This design was run with a modified .lib file in place of the original IHP SG13G2 PDK's. Gate delays, capacitances and power were changed (see the excerpt below), so these are not the results of the original IHP SG13G2. The PDK's .lef, .gds and wire RC files are unchanged.

File: src/rtl/fifo_pkg.sv
// Shared pointer helpers for the asynchronous FIFO: Gray/binary conversion and pointer width.
// Latency: pure functions, no state.
// Backpressure: not applicable.
package fifo_pkg;

    // Widest pointer the helpers handle.
    localparam int GRAY_MAX_W = 32;

    // Pointers carry one extra wrap bit above the memory address.
    function automatic int ptr_width(input int addr_size);
        return addr_size + 1;
    endfunction

    // Both conversions work on a zero-extended GRAY_MAX_W word. Leading zeros
    // map to leading zeros in either direction, so callers of any width up to
    // GRAY_MAX_W cast in and truncate out.
    function automatic logic [GRAY_MAX_W-1:0] bin2gray(input logic [GRAY_MAX_W-1:0] b);
        return b ^ (b >> 1);
    endfunction

    // Prefix XOR from the MSB down, done in log2 doubling steps.
    function automatic logic [GRAY_MAX_W-1:0] gray2bin(input logic [GRAY_MAX_W-1:0] g);
        logic [GRAY_MAX_W-1:0] b;
        b = g;
        for (int s = 1; s < GRAY_MAX_W; s = s * 2) begin
            b = b ^ (b >> s);
        end
        return b;
    endfunction

endpackage

File: src/rtl/binary_to_gray.sv
// Binary to Gray code converter, WIDTH bits (WIDTH <= 32).
// Latency: combinational.
// Backpressure: none.
// Ports: i_bin binary input, o_gray Gray output.
module binary_to_gray
    import fifo_pkg::*;
#(
    parameter int WIDTH = 5
) (
    input  logic [WIDTH-1:0] i_bin,
    output logic [WIDTH-1:0] o_gray
);

    assign o_gray = WIDTH'(bin2gray(GRAY_MAX_W'(i_bin)));

endmodule

File: src/rtl/gray_to_binary.sv
// Gray to binary code converter, WIDTH bits (WIDTH <= 32).
// Latency: combinational.
// Backpressure: none.
// Ports: i_gray Gray input, o_bin binary output.
module gray_to_binary
    import fifo_pkg::*;
#(
    parameter int WIDTH = 5
) (
    input  logic [WIDTH-1:0] i_gray,
    output logic [WIDTH-1:0] o_bin
);

    assign o_bin = WIDTH'(gray2bin(GRAY_MAX_W'(i_gray)));

endmodule

File: src/rtl/rd_ptr_level.sv
// Read-domain pointer/status controller for the async FIFO: read pointers, empty, fill level, almost-empty, underflow.
// Latency: a pop or a synchronised write-pointer change in cycle N shows in every registered output at edge N+1.
// Backpressure: rd_fire = rd_en & ~empty; a pop while empty is dropped (and flagged when underflow is compiled in).
//
// Ports:
//   rd_clk, rd_rst    read clock, asynchronous active-high reset
//   rd_en             pop request
//   rq2_wptr          Gray write pointer, already synchronised into rd_clk
//   uf_clr            clears the sticky underflow flag
//   rd_fire           accepted pop / memory read enable (combinational)
//   rd_ptr            memory read address
//   rd_ptr_gray       registered Gray read pointer, to the write domain
//   empty             registered empty flag
//   almost_empty      registered, level <= AE_THRESH
//   rd_level          registered unread-entry count, 0 .. 2^ADDR_SIZE
//   underflow         sticky rejected-pop flag
// Build option: define RD_UNDERFLOW_EN to compile in the underflow register;
// otherwise underflow is tied low and uf_clr is ignored.
module rd_ptr_level
    import fifo_pkg::*;
#(
    parameter int ADDR_SIZE = 4,
    parameter int AE_THRESH = 2
) (
    input  logic                 rd_clk,
    input  logic                 rd_rst,
    input  logic                 rd_en,
    input  logic [ADDR_SIZE:0]   rq2_wptr,
    input  logic                 uf_clr,
    output logic                 rd_fire,
    output logic [ADDR_SIZE-1:0] rd_ptr,
    output logic [ADDR_SIZE:0]   rd_ptr_gray,
    output logic                 empty,
    output logic                 almost_empty,
    output logic [ADDR_SIZE:0]   rd_level,
    output logic                 underflow
);

    localparam int PW = ptr_width(ADDR_SIZE);

    logic [PW-1:0] r_rbin;
    logic [PW-1:0] r_rgray;
    logic          r_empty;
    logic          r_almost_empty;
    logic [PW-1:0] r_level;

    logic          w_rd_fire;
    logic [PW-1:0] w_rbin_next;
    logic [PW-1:0] w_rgray_next;
    logic [PW-1:0] w_wbin_s;
    logic [PW-1:0] w_level_next;

    assign w_rd_fire   = rd_en & ~r_empty;
    assign w_rbin_next = r_rbin + PW'(w_rd_fire);

    binary_to_gray #(.WIDTH(PW)) u_rgray (
        .i_bin  (w_rbin_next),
        .o_gray (w_rgray_next)
    );

    gray_to_binary #(.WIDTH(PW)) u_wbin (
        .i_gray (rq2_wptr),
        .o_bin  (w_wbin_s)
    );

    // Modular difference stays correct across pointer wrap. Using rbin_next
    // and the current synchronised write pointer lets a same-cycle pop and
    // write advance cancel out.
    assign w_level_next = w_wbin_s - w_rbin_next;

    always_ff @(posedge rd_clk or posedge rd_rst) begin
        if (rd_rst) begin
            r_rbin         <= '0;
            r_rgray        <= '0;
            r_empty        <= 1'b1;
            r_almost_empty <= 1'b1;
            r_level        <= '0;
        end else begin
            r_rbin         <= w_rbin_next;
            r_rgray        <= w_rgray_next;
            r_empty        <= (w_rgray_next == rq2_wptr);
            r_almost_empty <= (w_level_next <= PW'(AE_THRESH));
            r_level        <= w_level_next;
        end
    end

`ifdef RD_UNDERFLOW_EN
    logic r_underflow;

    // A rejected pop takes priority over a clear in the same cycle.
    always_ff @(posedge rd_clk or posedge rd_rst) begin
        if (rd_rst) begin
            r_underflow <= 1'b0;
        end else if (rd_en && r_empty) begin
            r_underflow <= 1'b1;
        end else if (uf_clr) begin
            r_underflow <= 1'b0;
        end
    end

    assign underflow = r_underflow;
`else
    logic w_unused_uf_clr;
    assign w_unused_uf_clr = uf_clr;
    assign underflow       = 1'b0;
`endif

    assign rd_fire      = w_rd_fire;
    assign rd_ptr       = r_rbin[ADDR_SIZE-1:0];
    assign rd_ptr_gray  = r_rgray;
    assign empty        = r_empty;
    assign almost_empty = r_almost_empty;
    assign rd_level     = r_level;

endmodule

File: config.mk
export PLATFORM = ihp-sg13g2
export DESIGN_NAME = rd_ptr_level
export DESIGN_NICKNAME = d
export VERILOG_FILES = /design/src/rtl/fifo_pkg.sv /design/src/rtl/binary_to_gray.sv /design/src/rtl/gray_to_binary.sv /design/src/rtl/rd_ptr_level.sv
export SDC_FILE = /design/constraint.sdc
export NUM_CORES = 1
export LEC_CHECK = 0
export BUFFER_PORTS_ARGS = -buffer_cell sg13g2_buf_2
export CORE_AREA = 17 17 89 92
export DETAILED_ROUTE_END_ITERATION = 12
export DIE_AREA = 0 0 106 109
export GPL_ROUTABILITY_DRIVEN = 0
export GPL_TIMING_DRIVEN = 1
export HOLD_SLACK_MARGIN = 0.03
export LIB_FILES = /design/modified/sg13g2_stdcell_typ_1p20V_25C.lib
export MAX_ROUTING_LAYER = Metal4
export PLACE_DENSITY_LB_ADDON = 0.12
export SETUP_SLACK_MARGIN = 0.3
export SYNTH_ARGS = -nofsm -noshare
export SYNTH_HDL_FRONTEND = slang
export SYNTH_HIERARCHICAL = 1
export SYNTH_SLANG_ARGS = --single-unit
export TNS_END_PERCENT = 50
File: constraint.sdc
create_clock -name rd_clk -period 4.3 [get_ports rd_clk]
set_input_delay 0.86 -clock rd_clk [delete_from_list [all_inputs] [get_ports rd_clk]]
set_output_delay 0.86 -clock rd_clk [all_outputs]
set_load 0.005 [all_outputs]
File: ihp-sg13g2_excerpts/config.mk
# Some lines of ihp-sg13g2/config.mk
# A value set with ?= is a default, which the design's own settings replace.
export DONT_USE_CELLS += \
sg13g2_lgcp_1 \
sg13g2_sighold \
sg13g2_slgcp_1 \
sg13g2_dfrbp_2
export CORE_MARGIN ?= 17.5
export PLACE_DENSITY ?= 0.65
export MIN_ROUTING_LAYER    ?= Metal2
export MAX_ROUTING_LAYER    ?= Metal5
File: ihp-sg13g2_excerpts/tech.lef
# Some lines of ihp-sg13g2/lef/sg13g2_tech.lef
LAYER Metal2
  TYPE ROUTING ;
  DIRECTION VERTICAL ;
  PITCH 0.48 ;
  WIDTH 0.20 ;
END Metal2
LAYER Metal3
  TYPE ROUTING ;
  DIRECTION HORIZONTAL ;
  PITCH 0.42 ;
  WIDTH 0.20 ;
END Metal3
LAYER Metal4
  TYPE ROUTING ;
  DIRECTION VERTICAL ;
  PITCH 0.48 ;
  WIDTH 0.20 ;
END Metal4
LAYER Metal5
  TYPE ROUTING ;
  DIRECTION HORIZONTAL ;
  PITCH 0.42 ;
  WIDTH 0.20 ;
END Metal5
# Some lines of ihp-sg13g2/lef/sg13g2_stdcell.lef
SITE CoreSite
  CLASS CORE ;
  SIZE 0.48 BY 3.78 ;
END CoreSite
File: ihp-sg13g2_excerpts/setRC.tcl
# Some lines of ihp-sg13g2/setRC.tcl
# Resistance in kohm and capacitance in pF, per um of wire. Final timing uses extracted values instead.
set_layer_rc -layer Metal2 -resistance 2.53519E-03 -capacitance 1.69121E-04
set_layer_rc -layer Metal3 -resistance 1.54329E-03 -capacitance 1.82832E-04
set_layer_rc -layer Metal4 -resistance 6.31424E-04 -capacitance 1.66454E-04
set_layer_rc -layer Metal5 -resistance 6.84051E-04 -capacitance 8.57431E-05
set_wire_rc -signal -resistance 2.07259E-03 -capacitance 1.73072E-04
set_wire_rc -clock -resistance 2.48603E-03 -capacitance 1.44812E-04
File: ihp-sg13g2_excerpts/modified/cells.lib
/* modified .lib: these are not the original PDK's values */
/* An excerpt, not the whole library; the values are the modified ones that the flow read. Cells:
   for some kinds of gate, the type with the most instances after synthesis of run 1. It also covers
   part of the worst setup path after layout of run 1. Some of that path's arcs have their delay
   table, with only the index points near the path's slews and loads. The other tables are samples,
   cut to their first index points. Everything else is left out. */
/* /design/modified/sg13g2_stdcell_typ_1p20V_25C.lib (modified) */
library (sg13g2_stdcell_typ_1p20V_25C) {
  delay_model : table_lookup;
  capacitive_load_unit (1,pf);
  leakage_power_unit : "1pW";
  time_unit : "1ns";
  voltage_unit : "1V";
  nom_voltage : 1.2;
  power_lut_template (POWER_7x7ds1) {
    variable_1 : input_transition_time;
    variable_2 : total_output_net_capacitance;
  }
  lu_table_template (TIMING_DELAY_7x7ds1) {
    variable_1 : input_net_transition;
    variable_2 : total_output_net_capacitance;
  }
  power_lut_template (passive_POWER_7x1ds1) {
    variable_1 : input_transition_time;
  }
  cell (sg13g2_a21oi_1) {
    area : 9.072;
    cell_leakage_power : 56.0937;
    pin (Y) {
      direction : "output";
      function : "!((A1*A2)+B1)";
      timing () {
        related_pin : "A2";
        timing_sense : negative_unate;
        timing_type : combinational;
        cell_rise (TIMING_DELAY_7x7ds1) {
          index_1 ("0.0186, 0.0966, 0.174");
          index_2 ("0.001, 0.0234, 0.039");
          values ( \
            "0.0840666, 0.28527, 0.423501", \
            "0.12718, 0.336045, 0.474491", \
            "0.153208, 0.378638, 0.518418" \
          );
        }
      }
    }
    pin (A1) {
      direction : "input";
      capacitance : 0.00337559;
      rise_capacitance : 0.00334423;
      fall_capacitance : 0.00340695;
    }
    pin (A2) {
      direction : "input";
      capacitance : 0.00341543;
      rise_capacitance : 0.00346732;
      fall_capacitance : 0.00336354;
    }
    pin (B1) {
      direction : "input";
      capacitance : 0.00322368;
      rise_capacitance : 0.00330266;
      fall_capacitance : 0.00314472;
    }
  }
  cell (sg13g2_and2_1) {
    area : 9.072;
    cell_leakage_power : 66.0528;
    pin (X) {
      direction : "output";
      function : "(A*B)";
    }
    pin (A) {
      direction : "input";
      capacitance : 0.00312735;
      rise_capacitance : 0.00312958;
      fall_capacitance : 0.00312511;
    }
    pin (B) {
      direction : "input";
      capacitance : 0.00311943;
      rise_capacitance : 0.00318508;
      fall_capacitance : 0.00305377;
    }
  }
  cell (sg13g2_and4_1) {
    area : 14.5152;
    pin (X) {
      direction : "output";
      function : "(A*B*C*D)";
      timing () {
        related_pin : "B";
        timing_sense : positive_unate;
        timing_type : combinational;
        cell_rise (TIMING_DELAY_7x7ds1) {
          index_1 ("0.174, 0.3294");
          index_2 ("0.001, 0.0234");
          values ( \
            "0.267229, 0.39297", \
            "0.321289, 0.451397" \
          );
        }
      }
    }
    pin (A) {
      direction : "input";
      capacitance : 0.00291482;
      rise_capacitance : 0.00289837;
      fall_capacitance : 0.00293126;
    }
    pin (B) {
      direction : "input";
      capacitance : 0.00306982;
      rise_capacitance : 0.00311222;
      fall_capacitance : 0.00302741;
    }
    pin (C) {
      direction : "input";
      capacitance : 0.00306416;
      rise_capacitance : 0.00311801;
      fall_capacitance : 0.00301031;
    }
    pin (D) {
      direction : "input";
      capacitance : 0.00307395;
      rise_capacitance : 0.00313942;
      fall_capacitance : 0.00300848;
    }
  }
  cell (sg13g2_buf_1) {
    area : 7.2576;
    cell_leakage_power : 54.0553;
    pin (X) {
      direction : "output";
      function : "A";
    }
    pin (A) {
      direction : "input";
      capacitance : 0.00242183;
      rise_capacitance : 0.00245322;
      fall_capacitance : 0.00239043;
    }
  }
  cell (sg13g2_buf_2) {
    area : 9.072;
    pin (X) {
      direction : "output";
      function : "A";
      timing () {
        related_pin : "A";
        timing_sense : positive_unate;
        timing_type : combinational;
        cell_rise (TIMING_DELAY_7x7ds1) {
          index_1 ("0.0186, 0.0966");
          index_2 ("0.001, 0.0468");
          values ( \
            "0.0925127, 0.208233", \
            "0.154289, 0.271793" \
          );
        }
      }
    }
    pin (A) {
      direction : "input";
      capacitance : 0.00280261;
      rise_capacitance : 0.00284941;
      fall_capacitance : 0.00275581;
    }
  }
  cell (sg13g2_dfrbpq_1) {
    area : 48.9888;
    cell_leakage_power : 316.52;
    pin (Q) {
      direction : "output";
      function : "IQ";
      timing () {
        related_pin : "CLK";
        timing_sense : non_unate;
        timing_type : rising_edge;
        cell_rise (TIMING_DELAY_7x7ds1) {
          index_1 ("0.0186, 0.0966, 0.174");
          index_2 ("0.001, 0.0234, 0.039");
          values ( \
            "0.168817, 0.23928, 0.286062", \
            "0.209394, 0.280478, 0.327385", \
            "0.237116, 0.30807, 0.354965" \
          );
        }
      }
    }
    pin (CLK) {
      direction : "input";
      capacitance : 0.0034621;
      rise_capacitance : 0.00371169;
      fall_capacitance : 0.00317091;
      internal_power () {
        rise_power (passive_POWER_7x1ds1) {
          index_1 ("0.0186, 0.0966");
          values ( \
            "0.00905838, 0.00874161" \
          );
        }
      }
    }
    pin (D) {
      direction : "input";
      capacitance : 0.00177452;
      rise_capacitance : 0.00176191;
      fall_capacitance : 0.00178715;
    }
    pin (RESET_B) {
      direction : "input";
      capacitance : 0.00635832;
      rise_capacitance : 0.00637074;
      fall_capacitance : 0.00634798;
    }
    ff (IQ,IQN) {
      clear : "RESET_B'";
      clocked_on : "CLK";
      next_state : "D";
    }
  }
  cell (sg13g2_inv_1) {
    area : 5.4432;
    cell_leakage_power : 35.2818;
    pin (Y) {
      direction : "output";
      function : "!(A)";
      timing () {
        related_pin : "A";
        timing_sense : negative_unate;
        timing_type : combinational;
        cell_rise (TIMING_DELAY_7x7ds1) {
          index_1 ("0.0186, 0.0966, 0.174");
          index_2 ("0.001, 0.0234, 0.039");
          values ( \
            "0.0359882, 0.14857, 0.22424", \
            "0.0697084, 0.222913, 0.301598", \
            "0.0865538, 0.281803, 0.369665" \
          );
        }
      }
    }
    pin (A) {
      direction : "input";
      capacitance : 0.00349829;
      rise_capacitance : 0.00356142;
      fall_capacitance : 0.00343517;
    }
  }
  cell (sg13g2_mux2_1) {
    area : 18.144;
    cell_leakage_power : 135.486;
    pin (X) {
      direction : "output";
      function : "(!S*A0)+(S*A1)";
      timing () {
        related_pin : "A0";
        timing_sense : positive_unate;
        timing_type : combinational;
        cell_rise (TIMING_DELAY_7x7ds1) {
          index_1 ("0.0186, 0.0966");
          index_2 ("0.001, 0.0234, 0.039");
          values ( \
            "0.0769849, 0.1458, 0.189055", \
            "0.111591, 0.18073, 0.22408" \
          );
        }
      }
    }
    pin (A0) {
      direction : "input";
      capacitance : 0.0035591;
      rise_capacitance : 0.00361345;
      fall_capacitance : 0.00350474;
    }
    pin (A1) {
      direction : "input";
      capacitance : 0.0036923;
      rise_capacitance : 0.00374643;
      fall_capacitance : 0.00363817;
    }
    pin (S) {
      direction : "input";
      capacitance : 0.0064644;
      rise_capacitance : 0.00652364;
      fall_capacitance : 0.00640516;
    }
  }
  cell (sg13g2_nand2_1) {
    area : 7.2576;
    cell_leakage_power : 71.4961;
    pin (Y) {
      direction : "output";
      function : "!(A*B)";
    }
    pin (A) {
      direction : "input";
      capacitance : 0.00383829;
      rise_capacitance : 0.00389376;
      fall_capacitance : 0.00378281;
    }
    pin (B) {
      direction : "input";
      capacitance : 0.0039609;
      rise_capacitance : 0.00411772;
      fall_capacitance : 0.00380407;
    }
  }
  cell (sg13g2_nand2b_1) {
    area : 9.072;
    pin (Y) {
      direction : "output";
      function : "!(!A_N*B)";
      timing () {
        related_pin : "B";
        timing_sense : negative_unate;
        timing_type : combinational;
        cell_fall (TIMING_DELAY_7x7ds1) {
          index_1 ("0.3294, 0.6408");
          index_2 ("0.001, 0.0234");
          values ( \
            "0.105288, 0.279742", \
            "0.13314, 0.368769" \
          );
        }
      }
    }
    pin (A_N) {
      direction : "input";
      capacitance : 0.0029821;
      rise_capacitance : 0.00302189;
      fall_capacitance : 0.00294231;
    }
    pin (B) {
      direction : "input";
      capacitance : 0.00402374;
      rise_capacitance : 0.00418113;
      fall_capacitance : 0.00386636;
    }
  }
  cell (sg13g2_nor2b_1) {
    area : 9.072;
    pin (Y) {
      direction : "output";
      function : "!(A+!B_N)";
      timing () {
        related_pin : "B_N";
        timing_sense : positive_unate;
        timing_type : combinational;
        cell_fall (TIMING_DELAY_7x7ds1) {
          index_1 ("0.0966, 0.174, 0.3294");
          index_2 ("0.001, 0.0234");
          values ( \
            "0.134793, 0.215343", \
            "0.165059, 0.247041", \
            "0.207022, 0.292838" \
          );
        }
      }
    }
    pin (A) {
      direction : "input";
      capacitance : 0.00286501;
      rise_capacitance : 0.00293743;
      fall_capacitance : 0.00279259;
    }
    pin (B_N) {
      direction : "input";
      capacitance : 0.00222061;
      rise_capacitance : 0.00225021;
      fall_capacitance : 0.00219103;
    }
  }
  cell (sg13g2_nor3_1) {
    area : 9.072;
    cell_leakage_power : 88.4282;
    pin (Y) {
      direction : "output";
      function : "!(A+B+C)";
    }
    pin (A) {
      direction : "input";
      capacitance : 0.00295076;
      rise_capacitance : 0.00291073;
      fall_capacitance : 0.00299078;
    }
    pin (B) {
      direction : "input";
      capacitance : 0.00296181;
      rise_capacitance : 0.0029524;
      fall_capacitance : 0.00297124;
    }
    pin (C) {
      direction : "input";
      capacitance : 0.00284078;
      rise_capacitance : 0.00291666;
      fall_capacitance : 0.00276491;
    }
  }
  cell (sg13g2_o21ai_1) {
    area : 9.072;
    cell_leakage_power : 69.652;
    pin (Y) {
      direction : "output";
      function : "!((A1+A2)*B1)";
      timing () {
        related_pin : "A2";
        timing_sense : negative_unate;
        timing_type : combinational;
        cell_rise (TIMING_DELAY_7x7ds1) {
          index_1 ("0.174, 0.3294, 0.6408");
          index_2 ("0.001, 0.0234");
          values ( \
            "0.145446, 0.384305", \
            "0.185357, 0.470999", \
            "0.244261, 0.609415" \
          );
        }
      }
      internal_power () {
        related_pin : "B1";
        rise_power (POWER_7x7ds1) {
          index_1 ("0.0186, 0.0966");
          index_2 ("0.001, 0.0234");
          values ( \
            "0.00182971, 0.00238457", \
            "0.00166401, 0.00212956" \
          );
        }
      }
    }
    pin (A1) {
      direction : "input";
      capacitance : 0.00448416;
      rise_capacitance : 0.00460736;
      fall_capacitance : 0.00436096;
    }
    pin (A2) {
      direction : "input";
      capacitance : 0.004443;
      rise_capacitance : 0.00469163;
      fall_capacitance : 0.00419437;
    }
    pin (B1) {
      direction : "input";
      capacitance : 0.00426881;
      rise_capacitance : 0.00438849;
      fall_capacitance : 0.00414912;
    }
  }
  cell (sg13g2_or3_1) {
    area : 12.7008;
    cell_leakage_power : 62.1807;
    pin (X) {
      direction : "output";
      function : "(A+B+C)";
      timing () {
        related_pin : "A";
        timing_sense : positive_unate;
        timing_type : combinational;
        cell_rise (TIMING_DELAY_7x7ds1) {
          index_1 ("0.0186, 0.0966");
          index_2 ("0.001, 0.0234");
          values ( \
            "0.0613286, 0.125587", \
            "0.10017, 0.164803" \
          );
        }
      }
    }
    pin (A) {
      direction : "input";
      capacitance : 0.00321685;
      rise_capacitance : 0.00322996;
      fall_capacitance : 0.00320374;
    }
    pin (B) {
      direction : "input";
      capacitance : 0.00313426;
      rise_capacitance : 0.00317983;
      fall_capacitance : 0.00308869;
    }
    pin (C) {
      direction : "input";
      capacitance : 0.00297982;
      rise_capacitance : 0.00309924;
      fall_capacitance : 0.00286041;
    }
  }
  cell (sg13g2_tielo) {
    area : 7.2576;
    cell_leakage_power : 26.6101;
    pin (L_LO) {
      direction : "output";
      function : "0";
    }
  }
  cell (sg13g2_xnor2_1) {
    area : 14.5152;
    cell_leakage_power : 107.122;
    pin (Y) {
      direction : "output";
      function : "!(A^B)";
      timing () {
        related_pin : "B";
        timing_sense : non_unate;
        timing_type : combinational;
        cell_rise (TIMING_DELAY_7x7ds1) {
          index_1 ("0.0186, 0.0966, 0.174");
          index_2 ("0.0234, 0.039, 0.0648");
          values ( \
            "0.277523, 0.416159, 0.64504", \
            "0.332983, 0.472065, 0.701128", \
            "0.385765, 0.52634, 0.755425" \
          );
        }
      }
      internal_power () {
        related_pin : "B";
        rise_power (POWER_7x7ds1) {
          index_1 ("0.0186, 0.0966, 0.174");
          index_2 ("0.001, 0.0234, 0.039");
          values ( \
            "0.00779557, 0.00776317, 0.00758631", \
            "0.00746512, 0.00761962, 0.00758207", \
            "0.00747059, 0.00763328, 0.00757939" \
          );
        }
      }
    }
    pin (A) {
      direction : "input";
      capacitance : 0.00702724;
      rise_capacitance : 0.00706873;
      fall_capacitance : 0.00698575;
    }
    pin (B) {
      direction : "input";
      capacitance : 0.00636039;
      rise_capacitance : 0.00638701;
      fall_capacitance : 0.00633376;
    }
  }
}
(results with the modified .lib)
* After elaboration in Yosys (flattened, before gate mapping)
Cells that the tools add are included.
Widths: inputs -> output; s select.
** Operators by class
- Add/sub/neg operators :: 2
- $lt $le $gt $ge :: 1
- Equal/unequal tests :: 1
- Bitwise gates (word level) :: 8
** Operators with widths (number)
- $xor 29x28->29 :: 1
- $xor 21x21->21 :: 1
- $xor 5x4->5 :: 2
- $add 5x1->5 :: 1
- $eq 5x5->1 :: 1
- $le 5x2->1 const B :: 1
- $sub 5x5->5 :: 1
- $xor 5x3->5 :: 1
- $xor 5x5->5 :: 1
- $and 1x1->1 :: 1
- $not 1->1 :: 1
** Storage, ports and cells
- Bits in registers :: 17
- Bits of input ports :: 9
- Output and inout bits :: 18
- Word-level logic and storage cells :: 17

* Longest topological paths before layout
Gate-level depths: netlist of run 1.
- Depth in word-level cells :: 7
- Depth in mapped cells :: 10
- Mapped depth without buffers :: 10

* Modules after synthesis
Netlist of run 1, hierarchy kept.
** By module, submodules not included
- rd_ptr_level :: times used 1, cells each 89, area an instance 1574.9 µm²
- gray_to_binary :: times used 1, cells each 7, area an instance 85.3 µm²
- binary_to_gray :: times used 1, cells each 5, area an instance 65.3 µm²

* Worst setup path before layout of run 1
No wires, ideal clock.
- Path type :: input port to flip-flop
- From :: in rq2_wptr[3]
- To :: reg r_almost_empty (netlist: almost_empty)
- Setup time :: 0.144 ns
- Data arrival time :: 3.418 ns
- Setup slack :: 0.738 ns
- Stages :: 10
- Cell sequence :: xnor2_1 xnor2_1 xor2_1 nand2b_1 nor2b_1 a21oi_1 o21ai_1 o21ai_1 and4_1 o21ai_1
** Between the ends
- Longest elaborated chain between the ends :: 7
** Ends and longest elaborated chain
- from (decl) :: RTL line rd_ptr_level.sv:28 : input logic [ADDR_SIZE:0] rq2_wptr,
- $xor 5x4->5 :: RTL line fifo_pkg.sv:26 : b = b ^ (b >> s);
- $xor 5x3->5 :: RTL line fifo_pkg.sv:26
- $xor 29x28->29 :: RTL line fifo_pkg.sv:26
- $xor 21x21->21 :: RTL line fifo_pkg.sv:26
- $xor 5x5->5 :: RTL line fifo_pkg.sv:26
- via w_wbin_s[1] :: RTL line rd_ptr_level.sv:50 : logic [PW-1:0] w_wbin_s;
- $sub 5x5->5 :: RTL line rd_ptr_level.sv:69 : assign w_level_next = w_wbin_s - w_rbin_next;
- $le 5x2->1 :: RTL line rd_ptr_level.sv:82 : r_almost_empty <= (w_level_next <= PW'(AE_THRESH));
- to (signal assigned) :: RTL line rd_ptr_level.sv:82
- to (decl) :: RTL line rd_ptr_level.sv:44 : logic r_almost_empty;
The timed path passes the listed nets, and every way through them passes these cells.

* Final worst setup path of run 1
- From :: in rq2_wptr[4]
- To :: reg r_almost_empty (netlist: almost_empty)
Same word-level chain as after synthesis.

* Use of the excerpt's cells after synthesis of run 1
** Instances and area
- dfrbpq_1 :: number 17, total area 832.8 µm²
- xnor2_1 :: number 16, total area 232.2 µm²
- inv_1 :: number 8, total area 43.5 µm²
- buf_1 :: number 7, total area 50.8 µm²
- o21ai_1 :: number 6, total area 54.4 µm²
- nor3_1 :: number 5, total area 45.4 µm²
- nand2_1 :: number 4, total area 29.0 µm²
- and2_1 :: number 3, total area 27.2 µm²
- nand2b_1 :: number 3, total area 27.2 µm²
- a21oi_1 :: number 2, total area 18.1 µm²
- mux2_1 :: number 1, total area 18.1 µm²
- and4_1 :: number 1, total area 14.5 µm²
- or3_1 :: number 1, total area 12.7 µm²
- nor2b_1 :: number 1, total area 9.1 µm²
- tielo :: number 1, total area 7.3 µm²
- other types (8) :: number 25, total area 303.0 µm²
- all cells :: number 101, total area 1725.5 µm²

* Cell delays on the worst setup path of the routed design of run 1
Loads are pin plus wire capacitance. Wire resistance can move a delay away from a plain table lookup.
** Start of the path
- Path type :: input port to flip-flop
- Input arrival :: 0.8600 ns
** Arcs
- buf_2 :: timing arc A->X, transitions rise->rise, input wire delay 0.0000 ns, input slew 0.0001 ns, fanout 3, load 0.0234 pF, cell delay 0.1340 ns, output arrival 0.9941 ns
- xnor2_1 :: timing arc B->Y, transitions rise->rise, input wire delay 0.0002 ns, input slew 0.0934 ns, fanout 3, load 0.0234 pF, cell delay 0.3308 ns, output arrival 1.3250 ns
- xnor2_1 :: timing arc A->Y, transitions rise->rise, input wire delay 0.0004 ns, input slew 0.3329 ns, fanout 2, load 0.0116 pF, cell delay 0.3148 ns, output arrival 1.6402 ns
- xor2_1 :: timing arc B->X, transitions rise->rise, input wire delay 0.0001 ns, input slew 0.2340 ns, fanout 5, load 0.0309 pF, cell delay 0.4827 ns, output arrival 2.1230 ns
- nand2b_1 :: timing arc B->Y, transitions rise->fall, input wire delay 0.0005 ns, input slew 0.4292 ns, fanout 3, load 0.0114 pF, cell delay 0.2045 ns, output arrival 2.3280 ns
- nor2b_1 :: timing arc B_N->Y, transitions fall->fall, input wire delay 0.0000 ns, input slew 0.1432 ns, fanout 1, load 0.0039 pF, cell delay 0.1637 ns, output arrival 2.4917 ns
- a21oi_1 :: timing arc A2->Y, transitions fall->rise, input wire delay 0.0000 ns, input slew 0.0712 ns, fanout 3, load 0.0164 pF, cell delay 0.2554 ns, output arrival 2.7472 ns
- o21ai_1 :: timing arc A1->Y, transitions rise->fall, input wire delay 0.0002 ns, input slew 0.2567 ns, fanout 4, load 0.0161 pF, cell delay 0.2536 ns, output arrival 3.0009 ns
- o21ai_1 :: timing arc A2->Y, transitions fall->rise, input wire delay 0.0002 ns, input slew 0.1827 ns, fanout 3, load 0.0146 pF, cell delay 0.2939 ns, output arrival 3.2949 ns
- and4_1 :: timing arc B->X, transitions rise->rise, input wire delay 0.0001 ns, input slew 0.2598 ns, fanout 1, load 0.0064 pF, cell delay 0.3279 ns, output arrival 3.6229 ns
- o21ai_1 :: timing arc A1->Y, transitions rise->fall, input wire delay 0.0000 ns, input slew 0.0821 ns, fanout 1, load 0.0028 pF, cell delay 0.1022 ns, output arrival 3.7252 ns
** At the end point
- Data arrival time :: 3.7252 ns
- Required time :: 4.5211 ns
- Setup slack :: 0.7959 ns

(results with the modified .lib)
==> metrics.md, run 1 <==
| Metric | Value |
|---|---|
| Clock buffer depth | 2 |
| Initial Util | 33.6% |
| Commonest cells post-synth | dfrbpq_1, xnor2_1, xor2_1 |
| Starting DRC count in detailed routing | 40 |
| Overflow after GRT | 0 |
| Status | complete, no violations |
| Vias in the first global route | 775 |
| TritonCTS Buffers | 5 |
| Die Width | 106 microns |
| Core ar. | 0.00514 sq mm |
| H-tree depth | 2 |
| Antenna Violating Nets Remaining | 0 |
| CTS tree | built |
| #FFs+latches synth | 17 |
| Worst Slack Setup Final | 0.796 ns |
| Full die area | 0.0116 sq mm |
| Seq/Total Area, Yosys | 48.3% |
| Resize count post-CTS | 0 |
| Initial antenna violation count | 0 |
| DR vias/cell | 5.33 |
| I/O pin cnt | 27 |
| CTS Root Cell | buf_4 |
| Final hold vios | 0 |
| Cts hold-fix bufs | 0 |
| Ys Warns | 5 |
| Max-Cap Viols | 0 |
| Residual DRC | 0 |
| Setup tns final | 0 ns |
| WL/cell | 22.7 microns |
| Clock skew | 0.00386 ns |
| Routed via count | 682 |
| Tcrit/Tclk final | 81.5% |
| F_max | 285 MHz |
| Mapped Area | 0.00173 sq mm |
| CP Class | input port to flip-flop |
| HPWL Detailed | 2240 microns |
| Critical Path AT | 3.73 ns |
| Layout area overhead | 15.2% |
| Share of cells above drive strength 1 | 23.4% |
| Largest net degree at the start of global routing | 9 |
| Clk slew on worst S/H paths | 0.07 ns |
| # port buffers | 24 |
| CP Launch Type | input port |
| Nets | 136 |
| Final-report setup violation count | 0 |
| Most frequent cell after synthesis | dfrbpq_1 |
| Final WL | 2900 microns |
| Crit end category | flip-flop |
| Crit-path cells | buf_2 > xnor2_1 > xnor2_1 > xor2_1 > nand2b_1 > nor2b_1 > a21oi_1 > o21ai_1 > o21ai_1 > and4_1 > o21ai_1 |
| # rows | 19 |
| Global-route wire length before repair | 4810 microns |
| Crit path max fanout | 5 |
| Hold Path Class | flip-flop to flip-flop |
| Ant diodes | 0 |
| Static leakage | 98.4 nW |
| TAP cells | 0 |
| Syn nets | 110 |
| Slew headroom | 76.2% |
| Syn Inst Count | 101 |
| Synth cell types | 23 |
| Die height | 109 microns |
| Yosys top cell by area | dfrbpq_1 |
| Area share of the largest cell type after synthesis | 48.3% |
| Clock sinks | 17 |
| RSZ-0062 raised after global routing | false |
| Tmin final | 3.50 ns |
| Gr usage total | 5.56% |
| Synth Flop Type | dfrbpq_1 |
| Worst vdd ir | 2.97 mV |
| Slew @ Worst Pin | 0.598 ns |
| Worst path required time | 4.52 ns |
| Most used cell, CP | o21ai_1 |
| # Post-CTS Setup Buffers | 0 |
| Dpl ws | 0.398 ns |
| Post-Syn Area per Cell | 17.1 sq um |
| Pins over their fanout limit | 0 |
| Crit-path max cell delay | 0.48 ns |
| Slowest cell on crit path | xor2_1 |
| Router iterations before antenna repair | 4 |
| Worst-Skew Late Latency | 0.35 ns |
| Final slew viol count | 0 |
| Largest cells by area after synthesis | dfrbpq_1, xnor2_1, xor2_1 |
| Power density over the cells | 368 mW/mm^2 |
-- through the flow --
step,instances,cell area (sq um),utilization [%],hold slack [ns],total power [W]
after CTS,128,1990,38.7,0.653,0.000741
after floorplan,101,1730,-,0.533,0.000567
after detailed placement,120,1900,37.0,0.623,0.000657
after global placement,120,1900,37.0,0.634,0.000652
final,128,1990,38.7,0.646,0.000732
after global routing,128,1990,38.7,0.693,0.000795
-- logic make-up after synthesis --
logic type	count (synthesis)	synth area share [%]
AO/OA/AOI/OAI	8	4.21
XOR/XNOR	28	23.6
buffers and inverters	16	6.31
flip-flops	17	48.3
multiplexers	1	1.05
other	1	0.421
AND/OR/NAND/NOR	30	16.2
-- layer usage --
metal / up-vias / wire [microns] / share of wire (%) / global-route usage [%]
Metal5: - / 0 / 0 / -
Metal4: 0 / 11 / 0.38 / 0
Metal2: 292 / 1600 / 55 / 9.44
Metal1: 384 / - / - / -
Metal3: 6 / 1290 / 45 / 6.89
-- final cells by class --
class,instances,area (sq um)
tie,1,7.26
sequential,17,833
clock buffer,5,72.6
clock inverter,3,16.3
timing repair buffer,27,240
multi-input combinational,67,777
fill,330,3150
inverter,8,43.5
-- registers in the layout, summed over array words and instances (netlist names) --
name          cells
empty             1
r_rbin            5
almost_empty      1
rd_ptr_gray       5
rd_level          5
-- critical path, delay by kind of cell --
family,cells,cell delay [ns]
XOR/XNOR,3,1.12
AO/OA/AOI/OAI,4,0.90
AND/OR/NAND/NOR,3,0.69
buffers and inverters,1,0.13
-- final timing paths --
kind | cells after the start | slack, ns | start | to
max reg2reg | 7 | 1.83 | empty | empty
max in group asynchronous | 3 | 2.87 | rd_rst | rd_ptr_gray[4]
min reg2reg | 2 | 0.65 | r_rbin[4] | r_rbin[4]
min | 2 | 0.65 | r_rbin[4] | r_rbin[4]
max | 11 | 0.80 | rq2_wptr[4] | almost_empty
min in group asynchronous | 2 | 0.85 | rd_rst | rd_ptr_gray[2]
-- layout by cell type, fill, tap and decap left out, drive strengths merged --
cell and count:
nand2 4, xor2 12, inv 11, a21oi 2, nand4 2, nand3 2
nand3b 1, nor2 5, or2 1, buf 32, o21ai 6, and4 1
dfrbpq 17, nor3 6, and2 3, or3 1, xnor2 16, tielo 1
nand2b 3, mux2 1, nor2b 1
-- where the power goes --
group | total [W] | internal (W) | switching, W
combinational | 0.000346 | 0.000152 | 0.000193
clock | 0.0000831 | 0.0000356 | 0.0000475
sequential | 0.000303 | 0.000272 | 0.0000312
Note: power is estimated with default switching activity, not from simulation.
==> inputs of run 2 (changes only) <==
Clock period 4.3 ns to 2.95 ns, I/O delays scaled along.
(results with the modified .lib)
==> metrics.md, run 2 (synthesized netlist as in run 1, its figures left out) <==
| Metric | Value |
|---|---|
| Cts hold-fix bufs | 0 (unchanged) |
| I/O pin cnt | 27 (unchanged) |
| Final slew viol count | 0 (unchanged) |
| Crit end category | flip-flop |
| Initial Util | 33.6% (unchanged) |
| Hold Path Class | flip-flop to flip-flop |
| Gr usage total | 5.67% (+0.11 points) |
| Critical Path AT | 2.90 ns (-0.83 ns) |
| Antenna Violating Nets Remaining | 0 (unchanged) |
| Worst r2r path cells | 8 (+1) |
| Final Cell Area | 0.00228 sq mm (+15%) |
| Worst R2R Setup Slack | 0.62 ns (-1.21 ns) |
| Vias in the first global route | 840 (+8.4%) |
| # port buffers | 24 (unchanged) |
| Most frequent cells in the layout | buf_1, buf_2, dfrbpq_1 |
| CP Class | input port to flip-flop |
| F_max | 371 MHz |
| Wire length on Metal2 | 1820 microns (+14%) |
| Final WL | 3070 microns (+5.8%) |
| Slowest cell on crit path | xor2_1 |
| CP Launch Type | input port |
| Layout area overhead | 32.0% |
| Die height | 109 microns (unchanged) |
| TritonCTS Buffers | 5 (unchanged) |
| Slew @ Worst Pin | 0.425 ns (-0.172 ns) |
| Clock sinks | 17 (unchanged) |
| Global-route wire length before repair | 5060 microns (+5.2%) |
| Final-report setup violation count | 0 (unchanged) |
| Worst hold path depth | 1 (-1) |
| Worst path required time | 3.16 ns (-1.36 ns) |
| Crit path max fanout | 4 (-1) |
| Final hold vios | 0 (unchanged) |
| TAP cells | 0 (unchanged) |
| WL/cell | 19.8 microns (-13%) |
| Tmin final | 2.69 ns |
| Initial antenna violation count | 0 (unchanged) |
| Metal4 Wirelength | 7 microns (-36%) |
| HPWL Detailed | 2320 microns (+3.9%) |
| Most used cell, CP | o21ai_1 |
| Ant diodes | 0 (unchanged) |
| Crit-path max cell delay | 0.38 ns (-0.10 ns) |
| CTS tree | built |
| Clk slew on worst S/H paths | 0.07 ns (about the same) |
| Tcrit/Tclk final | 91.3% |
| Status | complete, no violations |
| RSZ-0062 raised after global routing | true |
| Full die area | 0.0116 sq mm (unchanged) |
| DR vias/cell | 4.86 (-8.7%) |
| Routed via count | 754 (+11%) |
| Worst vdd ir | 2.94 mV (-1.2%) |
| FILL cells | 337 (+2.1%) |
| Metal3 WL post-DR | 1240 microns (-4.0%) |
| Slew headroom | 83.0% (+6.9 points) |
| Starting DRC count in detailed routing | 26 (-35%) |
| Residual DRC | 0 (unchanged) |
| Largest net degree at the start of global routing | 9 (unchanged) |
| Power density over the cells | 492 mW/mm^2 (+34%) |
| Static leakage | 90.2 nW (-8.4%) |
| Overflow after GRT | 0 (unchanged) |
| Core ar. | 0.00514 sq mm (unchanged) |
| Dpl cell area | 0.00203 sq mm (+6.8%) |
| Router iterations before antenna repair | 4 (unchanged) |
| Nets | 163 (+20%) |
| Die Width | 106 microns (unchanged) |
| Share of cells above drive strength 1 | 21.3% (-2.1 points) |
| Crit-path cells | buf_16 > xnor2_1 > xnor2_1 > xor2_1 > nand2b_1 > nor2b_2 > a21oi_2 > o21ai_1 > o21ai_1 > and4_1 > o21ai_1 |
| Max-Cap Viols | 0 (unchanged) |
| H-tree depth | 2 (unchanged) |
| Utilization after layout | 44.3% (+5.6 points) |
| CTS Root Cell | buf_4 |
| Pins over their fanout limit | 0 (unchanged) |
| Clock skew | 0.00456 ns (+0.000701 ns) |
| Worst-Skew Late Latency | 0.34 ns (about the same) |
| # rows | 19 (unchanged) |
| Most common cell after layout, fill and taps aside | buf_1 |
| Clock buffer depth | 2 (unchanged) |
==> run 2: changes by cell type in the layout (fill, tap and decap cells not counted), sizes merged <==
cell,delta
buf,+27
==> run 2: final timing paths <==
check,start,endpoint
min reg2reg,r_rbin[3],r_rbin[3]
max,rq2_wptr[3],almost_empty
min,r_rbin[3],r_rbin[3]
min in group asynchronous,rd_rst,r_rbin[2]
max reg2reg,r_rbin[1],empty
max in group asynchronous,rd_rst,rd_level[4]
==> run 2: layer usage <==
| layer | vias up | part of all wire (%) | global-route usage [%] |
|---|---|---|---|
| Metal5 | - | 0 | - |
| Metal4 | 0 | 0.23 | 0 |
| Metal3 | 2 | 40 | 6.09 |
| Metal2 | 315 | 59 | 10.8 |
| Metal1 | 437 | - | - |
==> run 2: final cells by class <==
cell class	instances	area, sq um	area share, %
Clock buffer	5	72.6	3.19
Clock inverter	3	16.3	0.717
Inverter	8	43.5	1.91
Multi-Input combinational cell	67	789	34.7
Sequential cell	17	833	36.6
Tie cell	1	7.26	0.319
Timing Repair Buffer	54	515	22.6
==> run 2: critical path, delay by kind of cell <==
family | cells | cell delay [ns]
xor+xnor | 3 | 0.86
compound gates | 4 | 0.73
simple gates | 3 | 0.63
buf+inv | 1 | 0.09
==> run 2: per-stage QoR <==
stage               total power, W  TNS, ns  cells  worst slack [ns]  hold slack [ns]
floorplan                 0.000829   -0.641    101            -0.276            0.533
global placement          0.000985   -0.292    137            -0.146            0.625
detailed placement        0.000992   -0.416    137            -0.193            0.610
CTS                        0.00112        0    152             0.238            0.636
global route               0.00122  -0.0173    155           -0.0173            0.680
finish                     0.00112        0    155             0.257            0.607
==> run 2: where the power goes <==
part           switching [W]  internal, W  total, W
Sequential         0.0000465     0.000396  0.000442
Clock              0.0000646    0.0000518  0.000117
Combinational       0.000303     0.000258  0.000561
Total               0.000414     0.000706   0.00112
==> run 2: repair_timing <==
action,4_1_cts,5_1_grt
endpoints found under the setup margin,3,4
gates cloned,0,0
gates resized for setup,4,3
setup buffers,7,3
pin swaps,8,10
==> inputs of run 3 (changes only) <==
Settings changed: ABC_AREA from default to 1, CELL_PAD_IN_SITES_DETAIL_PLACEMENT from default to 0, CELL_PAD_IN_SITES_GLOBAL_PLACEMENT from default to 1, CORE_AREA 17 17 89 92 to 17 17 91 94, CTS_CLUSTER_SIZE from default to 7, DIE_AREA 0 0 106 109 to 0 0 108 111.
(results with the modified .lib)
==> metrics.md, run 3 <==
| Metric | Value |
|---|---|
| Antenna Violating Nets Remaining | 0 (unchanged) |
| Slowest cell on crit path | inv_1 |
| Worst hold path depth | 2 (+1) |
| Dpl cells | 151 (+10%) |
| Final Non-Filler Cells | 159 (+2.6%) |
| Gr usage total | 5.12% (-0.54 points) |
| WL/cell | 18.5 microns (-6.4%) |
| CP Class | input port to flip-flop |
| Clk slew on worst S/H paths | 0.07 ns (about the same) |
| Initial antenna violation count | 0 (unchanged) |
| Most frequent cells in the layout | nand2_1, buf_2, dfrbpq_1 |
| Multi-input logic area | 838 sq um (+6.2%) |
| # rows | 19 (unchanged) |
| Tcrit/Tclk final | 72.6% (-19 points) |
| Worst-Skew Late Latency | 0.34 ns (about the same) |
| Initial Util | 34.7% (+1.2 points) |
| # port buffers | 24 (unchanged) |
| Syn Inst Count | 132 (+31%) |
| Global route hottest layer | Metal2 |
| Resize count post-CTS | 0 (-4) |
| Clock sinks | 17 (unchanged) |
| Worst r2r path cells | 10 (+2) |
| Synth cell types | 22 (-4.3%) |
| Router iterations before antenna repair | 4 (unchanged) |
| #FFs+latches synth | 17 (unchanged) |
| Stages on worst setup path | 11 (unchanged) |
| Cts hold-fix bufs | 0 (unchanged) |
| Slew @ Worst Pin | 0.421 ns (-0.00386 ns) |
| Setup tns final | 0 ns (unchanged) |
| Ant diodes | 0 (unchanged) |
| Wire length on Metal2 | 1850 microns (+1.5%) |
| Register area | 833 sq um (unchanged) |
| Hold Path Class | flip-flop to flip-flop |
| Layout area overhead | 14.8% |
| Final slew viol count | 0 (unchanged) |
| Clock buffer depth | 2 (unchanged) |
| DR vias/cell | 4.74 (-2.5%) |
| CTS Root Cell | buf_4 |
| Global-route wire length before repair | 4630 microns (-8.5%) |
| Combinational Power Share | 44.9% (-5.2 points) |
| Crit-path max cell delay | 0.28 ns (-0.10 ns) |
| Largest cells by area after synthesis | dfrbpq_1, nand2_1, nand2_2 |
| Routed via count | 754 (unchanged) |
| F_max | 467 MHz (+26%) |
| Area share of the largest cell type after synthesis | 45.4% (-2.8 points) |
| Tmin final | 2.14 ns (-0.551 ns) |
| RSZ-0062 raised after global routing | false |
| Most frequent cell after synthesis | nand2_1 |
| TAP cells | 0 (unchanged) |
| Psw | 0.000360 W (-13%) |
| Crit-path cells | buf_2 > nand4_1 > nand2_1 > nand2_1 > inv_1 > inv_4 > nand2_1 > nand2_1 > xnor2_1 > and3_1 > nand4_1 |
| CTS tree | built |
| Synth Flop Type | dfrbpq_1 |
| Pins over their fanout limit | 0 (unchanged) |
| Vias in the first global route | 755 (-10%) |
| H-tree depth | 2 (unchanged) |
| Metal4 Wirelength | 2 microns (-71%) |
| Critical Path AT | 2.33 ns (-0.57 ns) |
| Residual DRC | 0 (unchanged) |
| Seq/Total Area, Yosys | 45.4% (-2.8 points) |
| TritonCTS Buffers | 5 (unchanged) |
| Yosys top cell by area | dfrbpq_1 |
| I/O pin cnt | 27 (unchanged) |
| Share of cells above drive strength 1 | 32.1% (+11 points) |
| WP buf/inv | 3 (+2) |
| GR Util Metal4 | 0% (unchanged) |
| Slew headroom | 83.2% (+0.15 points) |
| Metal3 usage | 5.03% (-1.1 points) |
| Worst vdd ir | 5.16 mV (+75%) |
| Core ar. | 0.00527 sq mm (+2.7%) |
| Starting DRC count in detailed routing | 36 (+38%) |
| Metal3 WL post-DR | 1100 microns (-12%) |
| Power density over the cells | 452 mW/mm^2 (-8.2%) |
| Die height | 111 microns (+1.8%) |
| Ys Warns | 5 (unchanged) |
| Max-Cap Viols | 0 (unchanged) |
| Final WL | 2950 microns (-4.0%) |
| Final-report setup violation count | 0 (unchanged) |
| Most common cell after layout, fill and taps aside | nand2_1 |
| Commonest cells post-synth | nand2_1, dfrbpq_1, nand2b_1 |
| Worst path required time | 3.14 ns (-0.02 ns) |
| # Post-CTS Setup Buffers | 0 (-7) |
| Post-Syn Area per Cell | 13.9 sq um (-19%) |
| Cell internal pwr | 0.000590 W (-16%) |
| Final hold vios | 0 (unchanged) |
| CP Launch Type | input port |
| Die Width | 108 microns (+1.9%) |
| Crit path max fanout | 4 (unchanged) |
| Mapped Area | 0.00183 sq mm (+6.2%) |
| HPWL Detailed | 2450 microns (+5.6%) |
| Clock skew | 0.00494 ns (+0.000383 ns) |
| Most used cell, CP | nand2_1 |
| Full die area | 0.0120 sq mm (+3.8%) |
| FILL cells | 354 (+5.0%) |
| Overflow after GRT | 0 (unchanged) |
| Status | complete, no violations |
| Crit end category | flip-flop |
| Metal2 Usage GRT | 10.4% (-0.42 points) |
| Flop pwr share | 43.3% (+3.8 points) |
| Largest net degree at the start of global routing | 9 (unchanged) |
| Nets | 167 (+2.5%) |
| Clock network fraction of design power | 11.9% (+1.5 points) |
| Sw Ratio | 37.9% (+0.90 points) |
| Static leakage | 101 nW (+12%) |
| Syn nets | 141 (+28%) |
| CP delay by family, top | simple AND/OR/NAND/NOR gates |
run 3: cell types whose count changed in the layout (fill, tap and decap cells not counted), moves of 4 or more:
cell      before  now
o21ai_1        6    0
xnor2_1       16    4
nand3_1        2   14
nor3_1         5    0
inv_1         11   16
nand2_1        4   28
buf_1         30    2
buf_2         20   24
nand2_2        0   13
nand2b_1       3   15
xor2_1        12    0
run 3: worst paths after layout:
| check | start | endpoint | slack [ns] |
|---|---|---|---|
| setup / recovery | rd_en | empty | 0.81 |
| hold / removal | r_rbin[4] | r_rbin[4] | 0.55 |
| setup reg to reg | empty | empty | 0.88 |
| hold reg to reg | r_rbin[4] | r_rbin[4] | 0.55 |
| max in group asynchronous | rd_rst | r_rbin[4] | 1.67 |
| min in group asynchronous | rd_rst | rd_ptr_gray[2] | 0.72 |
run 3: cell type report:
cell class / count / area share (%)
clock buffer: 5 / 3.45
clock inverter: 3 / 0.777
inverter: 17 / 4.92
multi-input combinational: 90 / 39.9
sequential: 17 / 39.6
tie: 1 / 0.345
timing repair buffer: 26 / 11.0
run 3: worst register-to-register path, stage by stage, from the launching register on:
cell and delay [ns]:
dfrbpq_1 0.27, nand4_1 0.31, nand2_1 0.13, nand2_1 0.15
inv_1 0.28, inv_4 0.10, nand2_1 0.06, nand2_1 0.11
xnor2_1 0.16, and3_1 0.23, nand4_1 0.12
run 3: per-layer routing:
| metal | up-vias | part of all wire [%] |
|---|---|---|
| Metal3 | 2 | 37 |
| Metal2 | 286 | 63 |
| Metal4 | 0 | 0.068 |
| Metal1 | 466 | - |
| Metal5 | - | 0 |
run 3: power by group through the flow:
stage	sequential [W]	clock, W	combinational [W]
after floorplan	0.000413	0	0.000320
after global routing	0.000417	0.000129	0.000478
after CTS	0.000411	0.000118	0.000437
final	0.000411	0.000113	0.000426
after detailed placement	0.000416	0	0.000435
after global placement	0.000415	0	0.000431
run 3: through the flow:
stage / hold WS (ns) / setup slack [ns] / area (sq um) / util, % / power, W
2_1_floorplan: 0.425 / 0.865 / 1830 / - / 0.000733
3_3_place_gp: 0.518 / 0.455 / 2010 / 38.2 / 0.000847
3_5_place_dp: 0.533 / 0.425 / 2010 / 38.2 / 0.000850
4_1_cts: 0.560 / 0.784 / 2100 / 39.9 / 0.000966
5_1_grt: 0.598 / 0.653 / 2100 / 39.9 / 0.00102
6_report: 0.553 / 0.808 / 2100 / 39.9 / 0.000950
run 3: kinds of logic after synthesis:
logic type,Yosys count,share of synthesized area [%]
AOI/OAI and AO/OA,1,0.495
xor gates and xnor gates,4,3.17
buffers and inverters,24,8.42
DFF,17,45.4
other,1,0.396
and+or+nand+nor,85,42.1
